<file path="src/rtl/spi_frame_master.sv">
// spi_frame_master: streams one pixel frame as a single SPI mode-0 transfer, with ss held low for the whole frame.
// Define SPI_FRAME_CRC_EN to append a CRC-8 byte (poly 0x07, init 0x00) after the payload.
module spi_frame_master #(
  parameter int ROWS            = 8,
  parameter int COLUMNS         = 32,
  parameter int BYTES_PER_PIXEL = 2,
  parameter int CLKDIV          = 4
) (
  input  logic                                             clk,
  input  logic                                             rst,
  input  logic                                             start,
  output logic                                             busy,
  output logic                                             done,
  output logic [((ROWS > 1) ? $clog2(ROWS) : 1)-1:0]       pix_row,
  output logic [((COLUMNS > 1) ? $clog2(COLUMNS) : 1)-1:0] pix_col,
  input  logic [23:0]                                      pix_data,
  input  logic                                             pix_valid,
  output logic                                             pix_ready,
  output logic                                             spi_sclk,
  output logic                                             spi_ss,
  output logic                                             spi_mosi,
  input  logic                                             spi_miso
);
  localparam int RW  = (ROWS > 1) ? $clog2(ROWS) : 1;
  localparam int CLW = (COLUMNS > 1) ? $clog2(COLUMNS) : 1;
  localparam int TOT = BYTES_PER_PIXEL * 8;
  localparam int CW  = $clog2(2 * CLKDIV);
  localparam int BW  = $clog2(TOT);

  typedef enum logic [2:0] {IDLE, LEAD, FETCH, SHIFT, TRAIL, RECOVER} state_t;

  state_t         state_q, state_d;
  logic [CW-1:0]  cnt_q, cnt_d;
  logic [BW-1:0]  bit_q, bit_d;
  logic [TOT-1:0] sh_q, sh_d;
  logic [RW-1:0]  row_q, row_d;
  logic [CLW-1:0] col_q, col_d;
  logic busy_q, busy_d, done_q, done_d, ready_q, ready_d;
  logic ss_q, ss_d, sclk_q, sclk_d, mosi_q, mosi_d;
  logic cnt_half_s, cnt_full_s, last_bit_s, last_pix_s, accept_s, crc_phase_s, unused_s;

  assign cnt_half_s = (cnt_q == CW'(CLKDIV - 1));
  assign cnt_full_s = (cnt_q == CW'(2 * CLKDIV - 1));
  assign last_bit_s = crc_phase_s ? (bit_q == BW'(7)) : (bit_q == BW'(TOT - 1));
  assign last_pix_s = (row_q == RW'(ROWS - 1)) && (col_q == CLW'(COLUMNS - 1));
  assign accept_s   = (state_q == IDLE) && start;
  assign unused_s   = ^{spi_miso, pix_data};

`ifdef SPI_FRAME_CRC_EN
  logic [7:0] crc_q, crc_d, crc_next_s;
  logic       crc_phase_q, crc_phase_d;

  function automatic logic [7:0] crc8_step(input logic [7:0] crc, input logic din);
    return {crc[6:0], 1'b0} ^ (((crc[7] ^ din) == 1'b1) ? 8'h07 : 8'h00);
  endfunction

  assign crc_next_s  = crc8_step(crc_q, mosi_q);
  assign crc_phase_s = crc_phase_q;

  // CRC register and trailer-phase flag
  always_ff @(posedge clk or posedge rst) begin
    if (rst) begin
      crc_q       <= 8'h00;
      crc_phase_q <= 1'b0;
    end else begin
      crc_q       <= crc_d;
      crc_phase_q <= crc_phase_d;
    end
  end

  // Fold in each payload bit as its cell ends; enter the trailer after the last payload bit
  always_comb begin
    crc_d       = crc_q;
    crc_phase_d = crc_phase_q;
    if (accept_s) begin
      crc_d       = 8'h00;
      crc_phase_d = 1'b0;
    end else if ((state_q == SHIFT) && cnt_full_s && !crc_phase_q) begin
      crc_d       = crc_next_s;
      crc_phase_d = last_bit_s && last_pix_s;
    end else begin
      crc_d = crc_q;
    end
  end
`else
  assign crc_phase_s = 1'b0;
`endif

  // State and datapath registers
  always_ff @(posedge clk or posedge rst) begin
    if (rst) begin
      state_q <= IDLE;
      cnt_q   <= '0;
      bit_q   <= '0;
      sh_q    <= '0;
      row_q   <= '0;
      col_q   <= '0;
      busy_q  <= 1'b0;
      done_q  <= 1'b0;
      ready_q <= 1'b0;
      ss_q    <= 1'b1;
      sclk_q  <= 1'b0;
      mosi_q  <= 1'b0;
    end else begin
      state_q <= state_d;
      cnt_q   <= cnt_d;
      bit_q   <= bit_d;
      sh_q    <= sh_d;
      row_q   <= row_d;
      col_q   <= col_d;
      busy_q  <= busy_d;
      done_q  <= done_d;
      ready_q <= ready_d;
      ss_q    <= ss_d;
      sclk_q  <= sclk_d;
      mosi_q  <= mosi_d;
    end
  end

  // Next-state logic
  always_comb begin
    state_d = state_q;
    case (state_q)
      IDLE:    state_d = start ? LEAD : IDLE;
      LEAD:    state_d = cnt_half_s ? FETCH : LEAD;
      FETCH:   state_d = (pix_valid && ready_q) ? SHIFT : FETCH;
      SHIFT: begin
        if (cnt_full_s && last_bit_s) begin
          if (crc_phase_s) state_d = TRAIL;
          else if (!last_pix_s) state_d = FETCH;
`ifdef SPI_FRAME_CRC_EN
          else state_d = SHIFT;
`else
          else state_d = TRAIL;
`endif
        end else begin
          state_d = SHIFT;
        end
      end
      TRAIL:   state_d = cnt_half_s ? RECOVER : TRAIL;
      RECOVER: state_d = cnt_half_s ? IDLE : RECOVER;
      default: state_d = IDLE;
    endcase
  end

  // Output and datapath next values
  always_comb begin
    cnt_d   = cnt_q;
    bit_d   = bit_q;
    sh_d    = sh_q;
    row_d   = row_q;
    col_d   = col_q;
    busy_d  = busy_q;
    done_d  = 1'b0;
    ready_d = ready_q;
    ss_d    = ss_q;
    sclk_d  = sclk_q;
    mosi_d  = mosi_q;
    case (state_q)
      IDLE: begin
        if (start) begin
          busy_d = 1'b1;
          ss_d   = 1'b0;
          cnt_d  = '0;
          row_d  = '0;
          col_d  = '0;
        end else begin
          busy_d = 1'b0;
        end
      end
      LEAD: begin
        if (cnt_half_s) begin
          cnt_d   = '0;
          ready_d = 1'b1;
        end else begin
          cnt_d = cnt_q + CW'(1);
        end
      end
      FETCH: begin
        if (pix_valid && ready_q) begin
          sh_d    = pix_data[TOT-1:0];
          mosi_d  = pix_data[TOT-1];
          ready_d = 1'b0;
          cnt_d   = '0;
          bit_d   = '0;
        end else begin
          sclk_d = 1'b0;
        end
      end
      SHIFT: begin
        if (cnt_half_s) begin
          sclk_d = 1'b1;
          cnt_d  = cnt_q + CW'(1);
        end else if (cnt_full_s) begin
          sclk_d = 1'b0;
          cnt_d  = '0;
          if (!last_bit_s) begin
            bit_d  = bit_q + BW'(1);
            sh_d   = sh_q << 1;
            mosi_d = sh_q[TOT-2];
          end else if (!crc_phase_s && !last_pix_s) begin
            ready_d = 1'b1;
            if (col_q == CLW'(COLUMNS - 1)) begin
              col_d = '0;
              row_d = row_q + RW'(1);
            end else begin
              col_d = col_q + CLW'(1);
            end
          end else begin
`ifdef SPI_FRAME_CRC_EN
            // Trailer byte rides in the top of the shifter so the normal shift path sends it
            if (!crc_phase_s) begin
              bit_d                = '0;
              sh_d                 = '0;
              sh_d[TOT-1 -: 8]     = crc_next_s;
              mosi_d               = crc_next_s[7];
            end else begin
              mosi_d = mosi_q;
            end
`else
            mosi_d = mosi_q;
`endif
          end
        end else begin
          cnt_d = cnt_q + CW'(1);
        end
      end
      TRAIL: begin
        if (cnt_half_s) begin
          cnt_d  = '0;
          ss_d   = 1'b1;
          done_d = 1'b1;
        end else begin
          cnt_d = cnt_q + CW'(1);
        end
      end
      RECOVER: begin
        if (cnt_half_s) begin
          cnt_d  = '0;
          busy_d = 1'b0;
        end else begin
          cnt_d = cnt_q + CW'(1);
        end
      end
      default: begin
        busy_d = 1'b0;
        ss_d   = 1'b1;
        sclk_d = 1'b0;
      end
    endcase
  end

  assign busy      = busy_q;
  assign done      = done_q;
  assign pix_row   = row_q;
  assign pix_col   = col_q;
  assign pix_ready = ready_q;
  assign spi_sclk  = sclk_q;
  assign spi_ss    = ss_q;
  assign spi_mosi  = mosi_q;
endmodule

</file>
<file path="config.mk">
export PLATFORM = asap7
export DESIGN_NAME = spi_frame_master
export DESIGN_NICKNAME = d
export VERILOG_FILES = /design/src/rtl/spi_frame_master.sv
export SDC_FILE = /design/constraint.sdc
export NUM_CORES = 1
export LEC_CHECK = 0
export BUFFER_PORTS_ARGS = -buffer_cell BUFx4_ASAP7_75t_R
export CAP_MARGIN = 20
export CELL_PAD_IN_SITES_DETAIL_PLACEMENT = 0
export CELL_PAD_IN_SITES_GLOBAL_PLACEMENT = 1
export CORE_MARGIN = 1.2
export CORE_UTILIZATION = 49
export CORNER = BC
export CTS_CLUSTER_SIZE = 16
export DETAILED_ROUTE_END_ITERATION = 8
export HOLD_SLACK_MARGIN = 15.0
export PLACE_DENSITY = 0.86
export SYNTH_ARGS = -nofsm -noshare
export SYNTH_HDL_FRONTEND = slang
export SYNTH_SLANG_ARGS = --single-unit
export TNS_END_PERCENT = 50
</file>
<file path="constraint.sdc">
# times in ps, capacitances in fF
create_clock -name clk -period 410 [get_ports clk]
set_input_delay 20.5 -clock clk [delete_from_list [all_inputs] [get_ports clk]]
set_output_delay 20.5 -clock clk [all_outputs]
set_load 1 [all_outputs]
</file>
==> flow_metrics.env, run 1 <==
export IMPL_cts_htree_levels=2
export IMPL_min_period_ps=283
export IMPL_dieArea_um2=113
export IMPL_ys_types=33
export IMPL_antenna_cells=0
export IMPL_cts_setup_buffers=0
export IMPL_ys_seq_elements=39
export IMPL_wl_per_cell_um=1.68
export IMPL_power_switching_mw=0.167
export IMPL_dp_final_hpwl_um=430
export IMPL_core_area_um2=63.8
export IMPL_critPathLaunchType="flip-flop"
export IMPL_critical_path_class="flip-flop to flip-flop"
export IMPL_setup_viol=0
export IMPL_cp_arrival_ps=308
export IMPL_die_x_um=10.6
export IMPL_clk_latency_ps=39
export IMPL_syn2layout_area_growth_pct=23.5
export IMPL_fill_cells=372
export IMPL_drt_m2_wl_um=271
export IMPL_leakage_nw=22.6
export IMPL_hp_class="primary input to flip-flop"
export IMPL_relSlewSlack_pct=57.4
export IMPL_clk_pin_slew_ps=26
export IMPL_grt_pass1_vias=2274
export IMPL_ys_flop_type="DFFASRHQNx1"
export IMPL_path_max_fanout=22
export IMPL_worstPathRequired_ps=435
export IMPL_yosysWarningCount=1
export IMPL_postLayoutCoreUtil_pct=64.4
export IMPL_syn_avg_cell_area_um2=0.143
export IMPL_holdBufCountCts=19
export IMPL_start_util_pct=52.1
export IMPL_period_share_pct=69.0
export IMPL_vdd_drop_max_mv=2.55
export IMPL_cp_end_kind="flip-flop"
export IMPL_drv_cap=0
export IMPL_routed_wl_um=635
export IMPL_grt_start_max_net_pins=40
export IMPL_final_nets=347
export IMPL_vias_per_cell=6.59
export IMPL_wl_m3_um=289
export IMPL_root_buffer="BUFx2"
export IMPL_cts_buffer_depth=2
export IMPL_syn_area_um2=33.3
export IMPL_io_buffers=33
export IMPL_num_io_pins=43
export IMPL_drive_gt1_share_pct=33.9
export IMPL_cts_tree="built"
export IMPL_seq_power_share_pct=49.0
export IMPL_comb_power_share_pct=33.0
export IMPL_p_clk_share_pct=17.9
export IMPL_rr_startpoint="state_q[2]"
export IMPL_final_hold_viol_count=0
export IMPL_postCtsResizedCells=0
export IMPL_wl_m4_um=49
export IMPL_outcome="finished, final reports clean"
export IMPL_synthCells=233
export IMPL_rsz0062_at_grt="no"
export IMPL_drt_iter0_drc=61
export IMPL_grt_overflow_total=0
export IMPL_finClkSkew_ps=3.79
export IMPL_final_max_slew_viol_count=0
export IMPL_whs_path_depth=4
export IMPL_vias=2483
export IMPL_power_density_nw_per_um2=11600
export IMPL_cts_made_buffers=5
export IMPL_detail_route_first_pass_iterations=2
export IMPL_grt_first_pass_wirelength_um=1050
export IMPL_cts_sinks=39
export IMPL_ant_nets=0
export IMPL_p_int_mw=0.309
export IMPL_worst_pin_slew_ps=136
export IMPL_mostFrequentLayoutCells="DFFASRHQNx1 (39), TIEHIx1 (39), BUFx4 (33)"
export IMPL_switching_share_pct=35.1
export IMPL_r2r_cells=6
export IMPL_ys_seq_area_share_pct=44.4
export IMPL_hp_start="pix_data[0]"
export IMPL_setup_tns_ps=0
export IMPL_num_rows=29
export IMPL_r2r_end="sh_q[1]"
export IMPL_synthArstFlopShare_pct=100
export IMPL_drc=0
export IMPL_die_h_um=10.6
export IMPL_grt_total_usage_pct=7.12
export IMPL_max_freq_mhz=3540
export IMPL_min_to="sh_q[0]"
export IMPL_place_congestion=0.536
export IMPL_r2r_slack_ps=127
cell type report:
| class | count | area, um2 | share of cell area, % |
|---|---|---|---|
| inverter | 29 | 1.27 | 3.09 |
| clock buffer | 8 | 0.744 | 1.81 |
| tap | 58 | 1.69 | 4.12 |
| timing repair buffer | 54 | 4.93 | 12.0 |
| tie | 39 | 1.71 | 4.15 |
| multi-input combinational | 150 | 16.0 | 38.9 |
| sequential | 39 | 14.8 | 36.0 |
kinds of logic (layout without fill, tap and decap cells):
kind of cell,Yosys count,count (layout),share of synthesized area (%)
buf+inv,43,91,7.45
simple gates,73,73,21.2
compound gates,76,76,26.3
xor+xnor,1,1,0.482
other cells,1,39,0.131
flops,39,39,44.4
power by group through the flow:
stage	Combinational [mW]	Sequential, mW	Clock, mW
global route	0.165	0.237	0.0899
global placement	0.152	0.237	0
finish	0.157	0.234	0.0852
CTS	0.157	0.233	0.0864
floorplan	0.151	0.221	0
detailed placement	0.153	0.237	0
cell usage after synthesis (all sizes together), types with 3 or more instances:
| master | count | share of area [%] |
|---|---|---|
| OA211 | 20 | 7.0 |
| NOR2 | 8 | 2.1 |
| BUF | 14 | 3.6 |
| AND2 | 10 | 2.6 |
| AOI21 | 18 | 6.3 |
| NOR3 | 3 | 1.4 |
| AO21 | 16 | 4.2 |
| DFFASRHQN | 39 | 44 |
| AND3 | 7 | 1.8 |
| OR3 | 10 | 2.6 |
| OAI21 | 3 | 1.1 |
| OR4 | 4 | 1.3 |
| NAND2 | 24 | 6.3 |
| OA21 | 4 | 1.2 |
| INV | 29 | 3.8 |
| OAI22 | 3 | 1.3 |
| AO22 | 5 | 2.1 |
| AO32 | 4 | 1.4 |
| OR2 | 3 | 1.1 |
layer usage:
metal	vias up	GRT usage, %	part of all wire [%]
M1	939	-	-
M2	1384	17.7	43
M3	136	12.7	46
M4	24	2.33	7.7
M5	0	2.23	3.9
M6	0	0	0
M7	-	0	0
state kept, by name, summed over array words and instances (netlist names):
signal	cells
spi_sclk	1
spi_ss	1
pix_ready	1
bit_q	4
state_q	3
spi_mosi	1
done	1
busy	1
sh_q	15
pix_row	3
pix_col	5
cnt_q	3
worst max path at each step:
stage	start	endpoint	slack (ps)	cells past startpoint
detailed placement	state_q[2]	sh_q[1]	136	6
global route	state_q[2]	sh_q[3]	120	6
global placement	state_q[2]	sh_q[1]	135	6
finish	state_q[2]	sh_q[1]	127	6
CTS	state_q[2]	sh_q[1]	132	6
floorplan	bit_q[0]	spi_mosi	204	6
metrics by stage:
step	setup slack [ps]	cell area (um2)	power, mW	hold WS (ps)	instances
CTS	132	41.1	0.477	18.1	377
global placement	135	39.0	0.389	38.2	350
floorplan	204	34.9	0.371	28.6	271
finish	127	41.1	0.476	18.5	377
global route	120	41.1	0.492	16.5	377
detailed placement	136	39.0	0.391	38.6	350
critical path, cell delays in order (launching register included):
cell	delay, ps
DFFASRHQNx1	71
INVx1	38
OR3x1	59
BUFx3	41
NAND2x1	9
OA211x2	29
AOI21x1	10
(Power assumes the default switching activity.)
==> inputs of run 2 (changes only) <==
--- a/config.mk
+++ b/config.mk
@@ -10,12 +10,12 @@
 export CELL_PAD_IN_SITES_DETAIL_PLACEMENT = 0
 export CELL_PAD_IN_SITES_GLOBAL_PLACEMENT = 1
 export CORE_MARGIN = 1.2
-export CORE_UTILIZATION = 49
+export CORE_UTILIZATION = 45
 export CORNER = BC
 export CTS_CLUSTER_SIZE = 16
 export DETAILED_ROUTE_END_ITERATION = 8
 export HOLD_SLACK_MARGIN = 15.0
-export PLACE_DENSITY = 0.86
+export PLACE_DENSITY = 0.8
 export SYNTH_ARGS = -nofsm -noshare
 export SYNTH_HDL_FRONTEND = slang
 export SYNTH_SLANG_ARGS = --single-unit
==> constraint.sdc (replaced) <==
# times in ps, capacitances in fF
create_clock -name clk -period 290 [get_ports clk]
set_input_delay 14.5 -clock clk [delete_from_list [all_inputs] [get_ports clk]]
set_output_delay 14.5 -clock clk [all_outputs]
set_load 1 [all_outputs]
==> flow_metrics.env, run 2 (synthesis gave the netlist of run 1 again) <==
export IMPL_routed_wl_um=608
export IMPL_vias=2452
export IMPL_critPathLaunchType="flip-flop"
export IMPL_seqCellArea_um2=14.8
export IMPL_grt_pass1_vias=2222
export IMPL_crit_buf_inv=1
export IMPL_core_area_um2=71.4
export IMPL_final_hold_viol_count=0
export IMPL_worst_pin_slew_ps=154
export IMPL_power_density_nw_per_um2=16300
export IMPL_cts_setup_buffers=0
export IMPL_num_rows=31
export IMPL_syn2layout_area_growth_pct=26.6
export IMPL_cts_sinks=39
export IMPL_m3_usage_pct=12.0
export IMPL_rsz0062_at_grt="no"
export IMPL_grt_first_pass_wirelength_um=1030
export IMPL_drive_gt1_share_pct=35.9
export IMPL_use_m2_pct=15.1
export IMPL_fill_cells=415
export IMPL_dp_cells=360
export IMPL_setup_tns_ps=0
export IMPL_r2r_slack_ps=66
export IMPL_cp_startpoint="state_q[0]"
export IMPL_mostFrequentLayoutCells="DFFASRHQNx1 (39), TIEHIx1 (39), BUFx4 (33)"
export IMPL_wl_m3_um=288
export IMPL_drt_iter0_drc=62
export IMPL_min_period_ps=224
export IMPL_cts_tree="built"
export IMPL_io_buffers=33
export IMPL_dp_final_hpwl_um=441
export IMPL_rr_startpoint="state_q[0]"
export IMPL_slowest_stage="DFFASRHQNx1"
export IMPL_hp_start="start"
export IMPL_final_max_slew_viol_count=0
export IMPL_drt_m2_wl_um=249
export IMPL_die_x_um=11.0
export IMPL_drv_cap=0
export IMPL_ant_nets=0
export IMPL_grt_overflow_total=0
export IMPL_p_total_mw=0.685
export IMPL_dieArea_um2=121
export IMPL_crit_family="flip-flops"
export IMPL_antenna_cells=0
export IMPL_outcome="finished, final reports clean"
export IMPL_wl_m4_um=41
export IMPL_instances_no_fill=391
export IMPL_use_m4_pct=1.81
export IMPL_grt_total_usage_pct=6.44
export IMPL_start_util_pct=46.6
export IMPL_multiInputGateArea_um2=16.0
export IMPL_cts_htree_levels=2
export IMPL_setup_viol=0
export IMPL_wl_per_cell_um=1.55
export IMPL_max_freq_mhz=4460
export IMPL_vias_per_cell=6.27
export IMPL_leakage_nw=23.7
export IMPL_detail_route_first_pass_iterations=4
export IMPL_whs_ps=17.9
export IMPL_clk_latency_ps=39
export IMPL_critical_path_class="flip-flop to flip-flop"
export IMPL_die_h_um=11.0
export IMPL_cp_arrival_ps=251
export IMPL_worstPathRequired_ps=317
export IMPL_cts_buffer_depth=2
export IMPL_vdd_drop_max_mv=3.80
export IMPL_path_max_fanout=27
export IMPL_cts_made_buffers=5
export IMPL_finClkSkew_ps=3.08
export IMPL_period_share_pct=77.3
export IMPL_cp_end_kind="flip-flop"
export IMPL_hp_class="primary input to flip-flop"
export IMPL_regMostFlops="sh_q"
export IMPL_root_buffer="BUFx2"
export IMPL_max_stage_delay_ps=70
export IMPL_num_io_pins=43
export IMPL_busiest_layer="M2"
export IMPL_drc=0
export IMPL_final_nets=357
export IMPL_place_congestion=0.532
export IMPL_clk_pin_slew_ps=26
export IMPL_largest_register_ffs=15
export IMPL_worstPathCellList="OR3x1 -> BUFx6f -> OA211x2 -> AOI21x1"
export IMPL_grt_start_max_net_pins=28
export IMPL_place_area_um2=39.7
export IMPL_design_area_um2=42.1
export IMPL_relSlewSlack_pct=51.9
==> run 2: cell count changes in the layout (fill, tap and decap cells not counted), sizes merged <==
cell | previous run | this run
BUF | 62 | 71
INV | 29 | 30
==> run 2: per-stage QoR <==
step                      worst slack (ps)  utilization, %
final                                 65.7            59.0
after global placement                75.6            55.5
after detailed placement              75.4            55.5
after global routing                  62.5            59.0
after CTS                             71.6            58.7
after floorplan                       83.9               -
==> run 2: cell type report <==
class                      instances  area share [%]
clock buffer                       7            1.70
clock inverter                     1           0.208
inverter                          29            3.01
multi-input combinational        150            37.9
sequential                        39            35.1
tap                               62            4.29
tie                               39            4.05
timing repair buffer              64            13.8
==> run 2: path summary, 6_finish.rpt <==
path                       cells past startpoint       end
hold / removal                                 5    spi_ss
setup reg to reg                               4  sh_q[13]
hold reg to reg                                1   sh_q[2]
setup / recovery                               4  sh_q[13]
max in group asynchronous                      4   sh_q[4]
min in group asynchronous                      3      busy
==> run 2: report_power, final <==
part / internal, mW / leakage [nW] / switching (mW)
sequential: 0.265 / 4.61 / 0.0583
combinational: 0.124 / 18.5 / 0.113
clock: 0.0565 / 0.587 / 0.0675
total: 0.446 / 23.7 / 0.239
==> run 2: worst reg2reg max path: stages, from the launching register on <==
cell and delay [ps]:
DFFASRHQNx1 70, OR3x1 56, BUFx6f 34, OA211x2 44, AOI21x1 10
==> run 2: per-layer routing <==
layer,part of all wire (%),vias to the layer above
M7,0,-
M6,0,0
M5,4.6,0
M4,6.7,22
M3,47,111
M2,41,1360
M1,-,959
==> run 2: what timing repair did <==
| action | 4_1_cts | 5_1_grt |
|---|---|---|
| resized for setup | 0 | 0 |
| setup endpoints to repair | 0 | 0 |
| hold endpoints to repair | 21 | 3 |
| hold buffers | 20 | 3 |
